<file path="config.mk">
export PLATFORM = ihp-sg13g2
export DESIGN_NAME = bcd_countdown_timer_flat
export DESIGN_NICKNAME = d
export VERILOG_FILES = /design/src/rtl/bcd_countdown_timer_pkg.sv /design/src/rtl/bcd_countdown_timer_if.sv /design/src/rtl/bcd_countdown_timer_digit.sv /design/src/rtl/bcd_countdown_timer.sv /design/src/flat_wrapper.sv
export SDC_FILE = /design/constraint.sdc
export NUM_CORES = 1
export LEC_CHECK = 0
export BUFFER_PORTS_ARGS = -buffer_cell sg13g2_buf_2
export CORE_MARGIN = 17
export CORE_UTILIZATION = 45
export DETAILED_ROUTE_END_ITERATION = 10
export PLACE_DENSITY = 0.68
export SYNTH_ARGS = -nofsm -noshare
export SYNTH_HDL_FRONTEND = slang
export SYNTH_SLANG_ARGS = --single-unit
</file>
<file path="constraint.sdc">
create_clock -name i_clk -period 1.4 [get_ports i_clk]
set_input_delay 0.21 -clock i_clk [delete_from_list [all_inputs] [get_ports i_clk]]
set_output_delay 0.21 -clock i_clk [all_outputs]
set_load 0.03 [all_outputs]
</file>
<file path="src/rtl/bcd_countdown_timer_pkg.sv">
// Shared constants for the BCD countdown timer: state encodings and BCD digit helpers.
package bcd_countdown_timer_pkg;

    localparam int          BCD_W   = 4;
    localparam logic [3:0]  BCD_MAX = 4'd9;

    localparam logic [1:0]  ST_IDLE   = 2'd0;
    localparam logic [1:0]  ST_RUN    = 2'd1;
    localparam logic [1:0]  ST_PAUSED = 2'd2;
    localparam logic [1:0]  ST_DONE   = 2'd3;

    // Out-of-range nibbles saturate to 9 so the count is always valid BCD.
    function automatic logic [BCD_W-1:0] clamp_bcd(input logic [BCD_W-1:0] nib);
        return (nib > BCD_MAX) ? BCD_MAX : nib;
    endfunction

endpackage

</file>
<file path="src/rtl/bcd_countdown_timer_if.sv">
// Control/status bundle of the BCD countdown timer.
interface bcd_countdown_timer_if #(
    parameter int DIGITS = 2
);
    logic                  load;
    logic [4*DIGITS-1:0]   load_val;
    logic                  start;
    logic                  pause;
    logic [4*DIGITS-1:0]   count;
    logic                  running;
    logic                  zero;
    logic                  done;

    modport master (
        output load, load_val, start, pause,
        input  count, running, zero, done
    );

    modport slave (
        input  load, load_val, start, pause,
        output count, running, zero, done
    );
endinterface

</file>
<file path="src/rtl/bcd_countdown_timer_digit.sv">
// One BCD digit of the down-counter: decrements when borrowed from, wraps 0 -> 9 with borrow out.
module bcd_digit_down
    import bcd_countdown_timer_pkg::*;
(
    input  logic [BCD_W-1:0] i_digit,
    input  logic             i_borrow,
    output logic [BCD_W-1:0] o_digit,
    output logic             o_borrow
);

    always_comb begin
        o_digit  = i_digit;
        o_borrow = 1'b0;
        if (i_borrow) begin
            if (i_digit == 4'd0) begin
                o_digit  = BCD_MAX;
                o_borrow = 1'b1;
            end else begin
                o_digit  = i_digit - 4'd1;
            end
        end
    end

endmodule

</file>
<file path="src/rtl/bcd_countdown_timer.sv">
// Loadable DIGITS-wide BCD down-counter, one decrement per PRESCALE clocks while running,
// with pause/resume, a one-cycle done pulse and a level zero flag.
module bcd_countdown_timer
    import bcd_countdown_timer_pkg::*;
#(
    parameter int DIGITS   = 2,
    parameter int PRESCALE = 4
) (
    input  logic                      i_clk,
    input  logic                      i_rst,   // asynchronous, active low
    bcd_countdown_timer_if.slave      bus
);

    localparam int               W       = BCD_W * DIGITS;
    localparam int               PS_W    = (PRESCALE > 1) ? $clog2(PRESCALE) : 1;
    localparam logic [PS_W-1:0]  PS_LAST = PS_W'(PRESCALE - 1);

    logic [1:0]                        r_state;
    logic [PS_W-1:0]                   r_ps;
    logic [W-1:0]                      r_count;
    logic                              r_running;
    logic                              r_done;

    logic [DIGITS-1:0][BCD_W-1:0]      w_cur;
    logic [DIGITS-1:0][BCD_W-1:0]      w_dec;
    logic [DIGITS:0]                   w_borrow;
    logic [W-1:0]                      w_next;
    logic [W-1:0]                      w_load;
    logic                              w_tick;

    assign w_cur       = r_count;
    assign w_borrow[0] = 1'b1;

    genvar g;
    generate
        for (g = 0; g < DIGITS; g++) begin : g_digit
            bcd_digit_down u_digit (
                .i_digit  (w_cur[g]),
                .i_borrow (w_borrow[g]),
                .o_digit  (w_dec[g]),
                .o_borrow (w_borrow[g+1])
            );
        end
    endgenerate

    // A borrow out of the top digit would mean decrementing from zero; pin the count at 0 instead.
    assign w_next = w_borrow[DIGITS] ? '0 : W'(w_dec);

    always_comb begin
        w_load = '0;
        for (int d = 0; d < DIGITS; d++)
            w_load[d*BCD_W +: BCD_W] = clamp_bcd(bus.load_val[d*BCD_W +: BCD_W]);
    end

    assign w_tick = (r_ps == PS_LAST);

    always_ff @(posedge i_clk or negedge i_rst) begin
        if (!i_rst) begin
            r_state   <= ST_IDLE;
            r_ps      <= '0;
            r_count   <= '0;
            r_running <= 1'b0;
            r_done    <= 1'b0;
        end else begin
            r_done <= 1'b0;
            if (bus.load) begin
                r_state   <= ST_IDLE;
                r_ps      <= '0;
                r_count   <= w_load;
                r_running <= 1'b0;
            end else begin
                case (r_state)
                    ST_IDLE: begin
                        if (bus.start && !bus.pause) begin
                            r_ps <= '0;
                            if (r_count != '0) begin
                                r_state   <= ST_RUN;
                                r_running <= 1'b1;
                            end else begin
                                r_state <= ST_DONE;
                                r_done  <= 1'b1;
                            end
                        end
                    end
                    ST_RUN: begin
                        if (bus.pause) begin
                            r_state   <= ST_PAUSED;
                            r_running <= 1'b0;
                        end else if (w_tick) begin
                            r_ps    <= '0;
                            r_count <= w_next;
                            if (w_next == '0) begin
                                r_state   <= ST_DONE;
                                r_running <= 1'b0;
                                r_done    <= 1'b1;
                            end
                        end else begin
                            r_ps <= r_ps + 1'b1;
                        end
                    end
                    ST_PAUSED: begin
                        // Prescaler is left untouched so the interrupted tick period resumes.
                        if (bus.start && !bus.pause) begin
                            r_state   <= ST_RUN;
                            r_running <= 1'b1;
                        end
                    end
                    default: begin
                        r_count <= '0;
                    end
                endcase
            end
        end
    end

    assign bus.count   = r_count;
    assign bus.running = r_running;
    assign bus.done    = r_done;
    assign bus.zero    = (r_count == '0);

endmodule

</file>
<file path="src/flat_wrapper.sv">
// flat-port wrapper written by rule: the top's interface ports become plain ports
module bcd_countdown_timer_flat import bcd_countdown_timer_pkg::*;
#(
    parameter int DIGITS   = 2,
    parameter int PRESCALE = 4
)
  (i_clk, i_rst, bus_load, bus_load_val, bus_start, bus_pause, bus_count, bus_running, bus_zero, bus_done);
  bcd_countdown_timer_if #(.DIGITS(DIGITS)) bus_i ();
  input  logic i_clk;
  input  logic i_rst;
  input wire logic [$bits(bus_i.load)-1:0] bus_load;
  input wire logic [$bits(bus_i.load_val)-1:0] bus_load_val;
  input wire logic [$bits(bus_i.start)-1:0] bus_start;
  input wire logic [$bits(bus_i.pause)-1:0] bus_pause;
  output wire logic [$bits(bus_i.count)-1:0] bus_count;
  output wire logic [$bits(bus_i.running)-1:0] bus_running;
  output wire logic [$bits(bus_i.zero)-1:0] bus_zero;
  output wire logic [$bits(bus_i.done)-1:0] bus_done;
  assign bus_i.load = bus_load;
  assign bus_i.load_val = bus_load_val;
  assign bus_i.start = bus_start;
  assign bus_i.pause = bus_pause;
  assign bus_count = bus_i.count;
  assign bus_running = bus_i.running;
  assign bus_zero = bus_i.zero;
  assign bus_done = bus_i.done;
  bcd_countdown_timer #(.DIGITS(DIGITS), .PRESCALE(PRESCALE)) u_core (.i_clk(i_clk), .i_rst(i_rst), .bus(bus_i));
endmodule
</file>
Yosys cells after proc, flatten, opt, wreduce, memory -nomap -nowiden
Index checks and enable logic that the tools add are counted.
- register bits after elaboration: 14
- bits in latches: 0
- RAM bits: 0
- memory bits (read-only): 0
- output and inout port bits: 11
- word-level logic and storage cells: 77
- memories kept: 0
- $add $sub $neg: 3
- multipliers: 0
- div/mod/pow operators: 0
- $lt $le $gt $ge: 2
- equality and inequality tests: 11
- shift operators: 0
- mux-type cells: 41
- bitwise gates (word level): 0
- reduce and logical (&&, ||, !) cells: 15
- operators by type and width (cell ; number):
    8-bit 2-to-1 mux ; 4
    2-bit 2-to-1 mux ; 11
    4-bit 2-to-1 mux ; 5
    8-bit logical NOT ; 2
    1-bit 2-to-1 mux ; 16
    8-bit one-hot mux with 2 select lines ; 1
    3-bit by 2-bit inequality test with 1-bit output (second input constant) ; 4
    4-bit greater-than comparator (second input constant) ; 2
    4-bit logical NOT ; 2
    4-bit by 3-bit inequality test with 1-bit output (second input constant) ; 2
    8-bit nonzero test ; 1
    4-bit by 1-bit subtractor with 4-bit output (second input constant) ; 2
    2-bit one-hot mux with 3 select lines ; 1
    3-bit AND reduction ; 2
    6-bit AND reduction ; 1
    5-bit AND reduction ; 1
    2-bit == test (second input constant) ; 2
    2-bit one-hot mux with 2 select lines ; 1
    4-bit nonzero test ; 1
    3-bit inequality test (second input constant) ; 1
    1-bit one-hot mux with 3 select lines ; 1
    3-bit nonzero test ; 1
    2-bit by 1-bit adder with 2-bit output (second input constant) ; 1
    2-bit by 1-bit == test with 1-bit output (second input constant) ; 1
    6 further kinds ; 6

Longest topological paths before layout
Gate-level depths: netlist of the first run.
- depth after elaboration: 10
- mapped depth: 6

Cells and area by module
Synthesis of the first run repeated with hierarchy kept, for this count alone.
- cell total of the unflattened synthesis: 114
- area total of the unflattened synthesis: 1739.6 sq um
- modules (own cells, without submodules) (module ; instances ; cells an instance ; area each (sq um) ; seq. area each (sq um)):
    bcd_countdown_timer ; 1 ; 92 ; 1474.7 ; 685.8
    bcd_digit_down ; 2 ; 11 ; 132.5 ; 0.0

Worst setup path before layout of the first run
No wires, ideal clock.
- kind: register -> register
- from: register u_core.r_count[2] (netlist: u_core.bus.count[2])
- to: register u_core.r_count[3] (netlist: u_core.bus.count[3])
- arrival time: 1029 ps
- setup slack: 245 ps
- cell stages (with the launch flop): 6
- buffers on the path: 0
- cells stage by stage: dfrbpq_1 -> or4_1 -> or3_1 -> inv_1 -> or4_1 -> nand3_1
- word-level cells in the longest chain between the ends: 8
- ends and longest elaborated chain (item ; RTL line ; source):
    start, declared ; bcd_countdown_timer.sv:20 ; logic [W-1:0] r_count;
    start signal, assigned ; bcd_countdown_timer.sv:69 ; r_count <= w_load;
    start signal, assigned ; bcd_countdown_timer.sv:91 ; r_count <= w_next;
    parallel branches: the longest is 3 deep, another holds 4-bit by 1-bit subtractor with 4-bit output ; n/a ;
    8-bit 2-to-1 mux (*) ; bcd_countdown_timer.sv:47 ; assign w_next = w_borrow[DIGITS] ? '0 : W'(w_dec);
    8-bit 2-to-1 mux (*) ; bcd_countdown_timer.sv:89 ; end else if (w_tick) begin
    8-bit 2-to-1 mux (*) ; bcd_countdown_timer.sv:86 ; if (bus.pause) begin
    8-bit one-hot mux with 2 select lines (*) ; bcd_countdown_timer.sv:72 ; case (r_state)
    8-bit 2-to-1 mux (*) ; bcd_countdown_timer.sv:66 ; if (bus.load) begin
Every way passes the cells marked *. The select of a mux whose other input is x is not followed.
A chain may end at the register's enable or synchronous reset.

Worst setup path after layout of the first run
- from: register u_core.r_count[3] (netlist: u_core.bus.count[3])
- to: output port bus_zero
- word-level cells in the longest chain between the ends: 1
- ends and longest elaborated chain (item ; RTL line ; source):
    8-bit logical NOT ; bcd_countdown_timer.sv:119 ; assign bus.zero = (r_count == '0);
    end, declared ; flat_wrapper.sv:17 ; output wire logic [$bits(bus_i.zero)-1:0] bus_zero;
Every way passes these cells.

==> results.py, run 1 <==
metrics = {
    "routing": {
        "wl_per_cell_um": 24.1,
        "drc": 0,
        "wl_um": 3470,
        "ant_nets": 0,
        "viasPerCell": 6.34,
        "drt_iter0_drc": 46,
        "num_vias": 913,
        "first_pass_iters": 4,
    },
    "hold_path": {
        "hold_class": "in -> reg",
        "whs_path_depth": 3,
        "hold_start": "bus_load_val[7]",
        "worstHoldEndpoint": "u_core.bus.count[7]",
    },
    "timing": {
        "hold_violations": 0,
        "fmax_ghz": 0.770,
        "relSlewSlack": 0.895,
        "tns_ns": 0,
        "setup-violations-final": 0,
        "max_slew.worst_pin.slew_ns": 0.264,
        "drv_fanout": 0,
        "period_share": 0.928,
        "skew_ns": 0.00271,
        "period_needed_ns": 1.30,
        "rsz0062_at_grt": "false",
        "slew_viol_final": 0,
    },
    "clock_tree": {
        "clockBufferDepth": 2,
        "cts.clk_slew.worst_paths_ns": 0.08,
        "cts_root_buffer": "buf_2",
        "cts_tree": "done",
        "cts_setup_buffers": 0,
        "cts_resized": 0,
        "clkLatencyLatePin_ns": 0.18,
        "ctsHtreeMaxLevel": 1,
        "ctsHoldBuffers": 0,
        "cts-buffers-inserted": 3,
        "cts.sinks": 14,
    },
    "floorplanning": {
        "rows": 15,
        "dieArea_sq_mm": 0.00926,
        "start_util": 0.497,
        "core_sq_mm": 0.00351,
        "tapCellCount": 0,
        "pin_count": 24,
        "die_w_um": 96.2,
        "die_h_um": 96.2,
    },
    "synthesis": {
        "syn_area_per_cell_sq_um": 15.0,
        "netlist-cell-type-count": 27,
        "synthCells": 116,
        "synthFlopType": "dfrbpq_1",
        "ys_ff_latch": 14,
        "synth_area_sq_mm": 0.00174,
        "synth_warnings": 1,
        "syn_nets": 129,
        "yosysSeqAreaShare": 0.393,
    },
    "worst_setup_path": {
        "rr_endpoint": "u_core.bus.count[6]",
        "critPathRequiredTime_ns": 1.19,
        "cp_slowest_cell": "or4_1",
        "end_kind": "primary output",
        "critPathKind": "reg -> out",
        "path_max_fanout": 6,
        "r2r_slack_ns": 0.23,
        "path_cells": "or4_1, or3_1, inv_1, buf_2",
        "reg2reg_depth": 5,
        "cp-start-kind": "flip-flop",
        "critPathMaxStageDelay_ns": 0.27,
        "rr_startpoint": "u_core.bus.count[3]",
        "cp_data_arrival_time_ns": 1.09,
    },
    "cells_and_area": {
        "multi_input_area_sq_um": 900,
        "fillers": 205,
        "final_cells": 144,
        "layout.nets": 159,
        "areaGrowthSynthToFinish_pct": 9.05,
        "n_antenna_cell": 0,
        "drive_gt1_frac": 0.222,
        "ff_latch_area_sq_um": 688,
    },
    "global_routing": {
        "grt_antenna_before_repair": 0,
        "grt_pass1_vias": 944,
        "grt_pass1_wl_um": 5850,
        "grt_max_degree": 9,
        "grtUsageTotal": 0.0564,
        "overflow": 0,
    },
    "run": {
        "drv_cap": 0,
    },
    "placement": {
        "gp_congestion": 0.472,
        "placed_cells": 141,
        "dp_hpwl_um": 2750,
        "port_buffers": 23,
    },
    "power": {
        "powerDensity_mw_per_mm2": 450,
        "ir_drop_mv": 2.91,
        "p_leak_uw": 0.108,
    },
    "run_status": {
        "status": "complete, no violations",
    },
}
layout make-up:
class | count | area share
sequential | 14 | 0.362
clock buffer | 3 | 0.0143
multi-input combinational | 92 | 0.473
inverter | 5 | 0.0143
timing repair buffer | 30 | 0.136
report_power, final:
group / total, uW / switching, uW / internal [uW]
clock network: 126 / 82.2 / 43.4
logic: 144 / 86.0 / 58.0
registers: 586 / 21.2 / 564
total: 855 / 189 / 666
synth_stat cells, types with 2 or more instances:
cell,count,area share
o21ai_1,11,0.057
nand2b_1,9,0.047
nor3_1,5,0.026
nand3_1,4,0.021
a21oi_1,9,0.047
nor2b_2,3,0.022
or3_1,4,0.029
a22oi_1,4,0.025
nor4_1,3,0.019
inv_1,5,0.016
buf_16,2,0.052
a21o_1,5,0.036
nor2b_1,4,0.021
dfrbpq_1,14,0.39
or4_1,3,0.025
nand3b_1,3,0.022
nor2_1,10,0.042
nand2_1,9,0.037
sequential cells by signal, summed over array words and instances, names as in the netlist:
signal              count
u_core.bus.running      1
u_core.r_state          2
u_core.bus.count        8
u_core.r_ps             2
u_core.bus.done         1
worst max-delay path: cells and delay by family, from the launching register on:
| kind | cells | cell delay (ns) |
|---|---|---|
| buf+inv | 2 | 0.19 |
| flops | 1 | 0.24 |
| simple gates | 2 | 0.48 |
metrics by stage:
stage | power, uW | cell area, sq um | hold slack, ns | utilization | setup WS [ns]
5_1_grt | 891 | 1900 | 0.221 | 0.542 | 0.00820
2_1_floorplan | 696 | 1740 | 0.286 | - | 0.245
3_3_place_gp | 738 | 1870 | 0.306 | 0.533 | 0.254
6_report | 855 | 1900 | 0.213 | 0.542 | 0.101
3_5_place_dp | 741 | 1870 | 0.331 | 0.533 | 0.255
4_1_cts | 858 | 1900 | 0.207 | 0.541 | 0.0696
how the worst max path moves through the flow:
stage / start / to / slack, ns / depth (start not counted)
after floorplan: u_core.bus.count[2] / u_core.bus.count[3] / 0.25 / 5
after global placement: u_core.bus.count[2] / u_core.bus.count[6] / 0.25 / 5
after detailed placement: u_core.bus.count[2] / u_core.bus.count[6] / 0.26 / 5
after CTS: u_core.bus.count[2] / bus_zero / 0.07 / 4
after global routing: u_core.bus.count[3] / bus_zero / 0.008 / 4
final: u_core.bus.count[3] / bus_zero / 0.10 / 4
kinds of logic (layout without fill, tap and decap cells):
family / count (synthesis) / in the layout / synth area share
buf+inv: 10 / 38 / 0.0905
simple gates: 62 / 62 / 0.342
compound gates: 30 / 30 / 0.174
flops: 14 / 14 / 0.393
placed cells by master, fill, tap and decap left out, types with 5 or more instances in the layout:
cell type   n
a21o_1      5
a21oi_1     9
buf_1       7
buf_2      26
dfrbpq_1   13
inv_1       5
nand2_1     9
nand2b_1    9
nor2_1     10
nor3_1      5
o21ai_1    11
layer usage:
metal   vias to the layer above  global-route usage  wire (um)
Metal5                        -                   0          0
Metal4                        0             0.00159         75
Metal3                       15              0.0874       1610
Metal1                      479                   -          -
Metal2                      419               0.144       1790
Note: power is estimated with default switching activity, not from simulation.
==> inputs of run 2 (changes only) <==
--- a/config.mk
+++ b/config.mk
@@ -6,9 +6,9 @@
 export NUM_CORES = 1
 export LEC_CHECK = 0
 export BUFFER_PORTS_ARGS = -buffer_cell sg13g2_buf_2
-export CORE_MARGIN = 17
-export CORE_UTILIZATION = 45
+export CORE_AREA = 17 17 80 83
 export DETAILED_ROUTE_END_ITERATION = 10
+export DIE_AREA = 0 0 97 100
 export PLACE_DENSITY = 0.68
 export SYNTH_ARGS = -nofsm -noshare
 export SYNTH_HDL_FRONTEND = slang
==> results.py, run 2 (synthesis gave the netlist of run 1 again) <==
metrics = {
    "run_status": {
        "status": "complete, no violations",
    },
    "timing": {
        "hold_violations": 0,
        "fmax_ghz": 0.813,
        "drv_fanout": 0,
        "relSlewSlack": 0.898,
        "layout_setup_ws_ns": 0.170,
        "max_slew.worst_pin.slew_ns": 0.257,
        "period_needed_ns": 1.23,
        "tns_ns": 0,
        "timing.hold.ws_ns": 0.220,
        "setup-violations-final": 0,
        "rsz0062_at_grt": "false",
        "skew_ns": 0.00667,
        "period_share": 0.879,
        "slew_viol_final": 0,
    },
    "worst_setup_path": {
        "rr_startpoint": "u_core.bus.count[2]",
        "cp_data_arrival_time_ns": 1.02,
        "critPathRequiredTime_ns": 1.19,
        "r2r_slack_ns": 0.22,
        "path_max_fanout": 7,
        "cp-start-kind": "flip-flop",
        "end_kind": "primary output",
        "rr_endpoint": "u_core.bus.done",
        "critPathKind": "reg -> out",
        "reg2reg_depth": 6,
    },
    "clock_tree": {
        "ctsHtreeMaxLevel": 1,
        "cts-buffers-inserted": 3,
        "cts_tree": "done",
        "cts.sinks": 14,
        "clockBufferDepth": 2,
        "cts_root_buffer": "buf_2",
        "cts_resized": 0,
        "cts.clk_slew.worst_paths_ns": 0.08,
        "clkLatencyLatePin_ns": 0.17,
        "ctsHoldBuffers": 0,
    },
    "cells_and_area": {
        "final_cell_mix": "26 x buf_2, 14 x dfrbpq_1, 11 x o21ai_1, 11 x buf_1, 10 x nor2_1",
        "drive_gt1_frac": 0.209,
        "largest_register_ff_count": 8,
        "areaGrowthSynthToFinish_pct": 10.6,
        "fillers": 234,
        "ff_latch_area_sq_um": 686,
        "stdcell_area_sq_mm": 0.00193,
        "n_antenna_cell": 0,
        "layout.nets": 163,
        "multi_input_area_sq_um": 900,
        "final_cells": 148,
        "final_common_cell": "buf_2",
    },
    "routing": {
        "wl_per_cell_um": 24.0,
        "ant_nets": 0,
        "wl_metal2_um": 1930,
        "drt_iter0_drc": 97,
        "wl_um": 3550,
        "dr_wl_metal3_um": 1520,
        "num_vias": 912,
        "first_pass_iters": 4,
        "drc": 0,
        "wl_metal4_um": 97,
        "viasPerCell": 6.16,
    },
    "global_routing": {
        "grtUsageTotal": 0.0558,
        "grt_pass1_wl_um": 5940,
        "overflow": 0,
        "grt_pass1_vias": 999,
        "grt_max_degree": 9,
        "grt_antenna_before_repair": 0,
    },
    "hold_path": {
        "hold_class": "in -> reg",
        "worstHoldEndpoint": "u_core.bus.count[7]",
        "whs_path_depth": 3,
        "hold_start": "bus_load_val[7]",
    },
    "floorplanning": {
        "rows": 16,
        "tapCellCount": 0,
        "die_w_um": 97,
        "core_sq_mm": 0.00377,
        "die_h_um": 100,
        "dieArea_sq_mm": 0.00970,
        "pin_count": 24,
        "start_util": 0.462,
    },
    "placement": {
        "dpl_cell_area_sq_mm": 0.00189,
        "port_buffers": 23,
        "placed_cells": 143,
        "gp_congestion": 0.529,
        "dp_slack_ns": 0.285,
        "dp_hpwl_um": 2870,
    },
    "run": {
        "drv_cap": 0,
    },
    "power": {
        "ir_drop_mv": 7.01,
        "p_leak_uw": 0.121,
        "powerDensity_mw_per_mm2": 441,
    },
}
## run 2: cell types whose count changed in the layout (fill, tap and decap cells not counted)
cell | previous run | this run
buf_1 | 7 | 11
dfrbpq_1 | 13 | 14
dfrbpq_2 | 1 | 0
## run 2: routing by layer
layer	track usage	share of wire	vias to the layer above
Metal1	-	-	487
Metal2	0.149	0.54	408
Metal3	0.0839	0.43	17
Metal4	0	0.027	0
Metal5	0	0	-
## run 2: area by class of cell
type                    count  share of cell area
repair buffers             34               0.150
clock buffers               3              0.0141
multi-input cells          92               0.467
inverters                   5              0.0141
flip-flops and latches     14               0.356
## run 2: stage by stage
| stage | util | power (uW) |
|---|---|---|
| 6_report | 0.511 | 851 |
| 5_1_grt | 0.511 | 889 |
| 4_1_cts | 0.507 | 855 |
| 3_5_place_dp | 0.500 | 743 |
| 3_3_place_gp | 0.500 | 738 |
| 2_1_floorplan | - | 696 |
## run 2: where the power goes
group / switching, uW / internal, uW
clock: 75.1 / 43.2
sequential: 22.0 / 565
combinational: 86.9 / 59.2
total: 184 / 667
## run 2: worst max-delay path by stage
stage	start	endpoint	slack, ns	cells after the start
after detailed placement	u_core.bus.count[3]	u_core.bus.count[6]	0.28	5
after floorplan	u_core.bus.count[2]	u_core.bus.count[3]	0.25	5
after global placement	u_core.bus.count[3]	bus_zero	0.32	4
after global routing	u_core.bus.count[3]	bus_zero	0.07	4
after CTS	u_core.bus.count[3]	bus_zero	0.09	4
final	u_core.bus.count[2]	bus_zero	0.17	4
## run 2: what timing repair did
item,in CTS,in global routing
setup endpoints to repair,0,1
setup buffers,0,2
endpoints found under the hold margin,0,0
## run 2: critical path, stage by stage, from the launching register on
cell      delay [ns]
dfrbpq_1        0.24
or4_1           0.27
or3_1           0.17
inv_1           0.05
buf_2           0.12
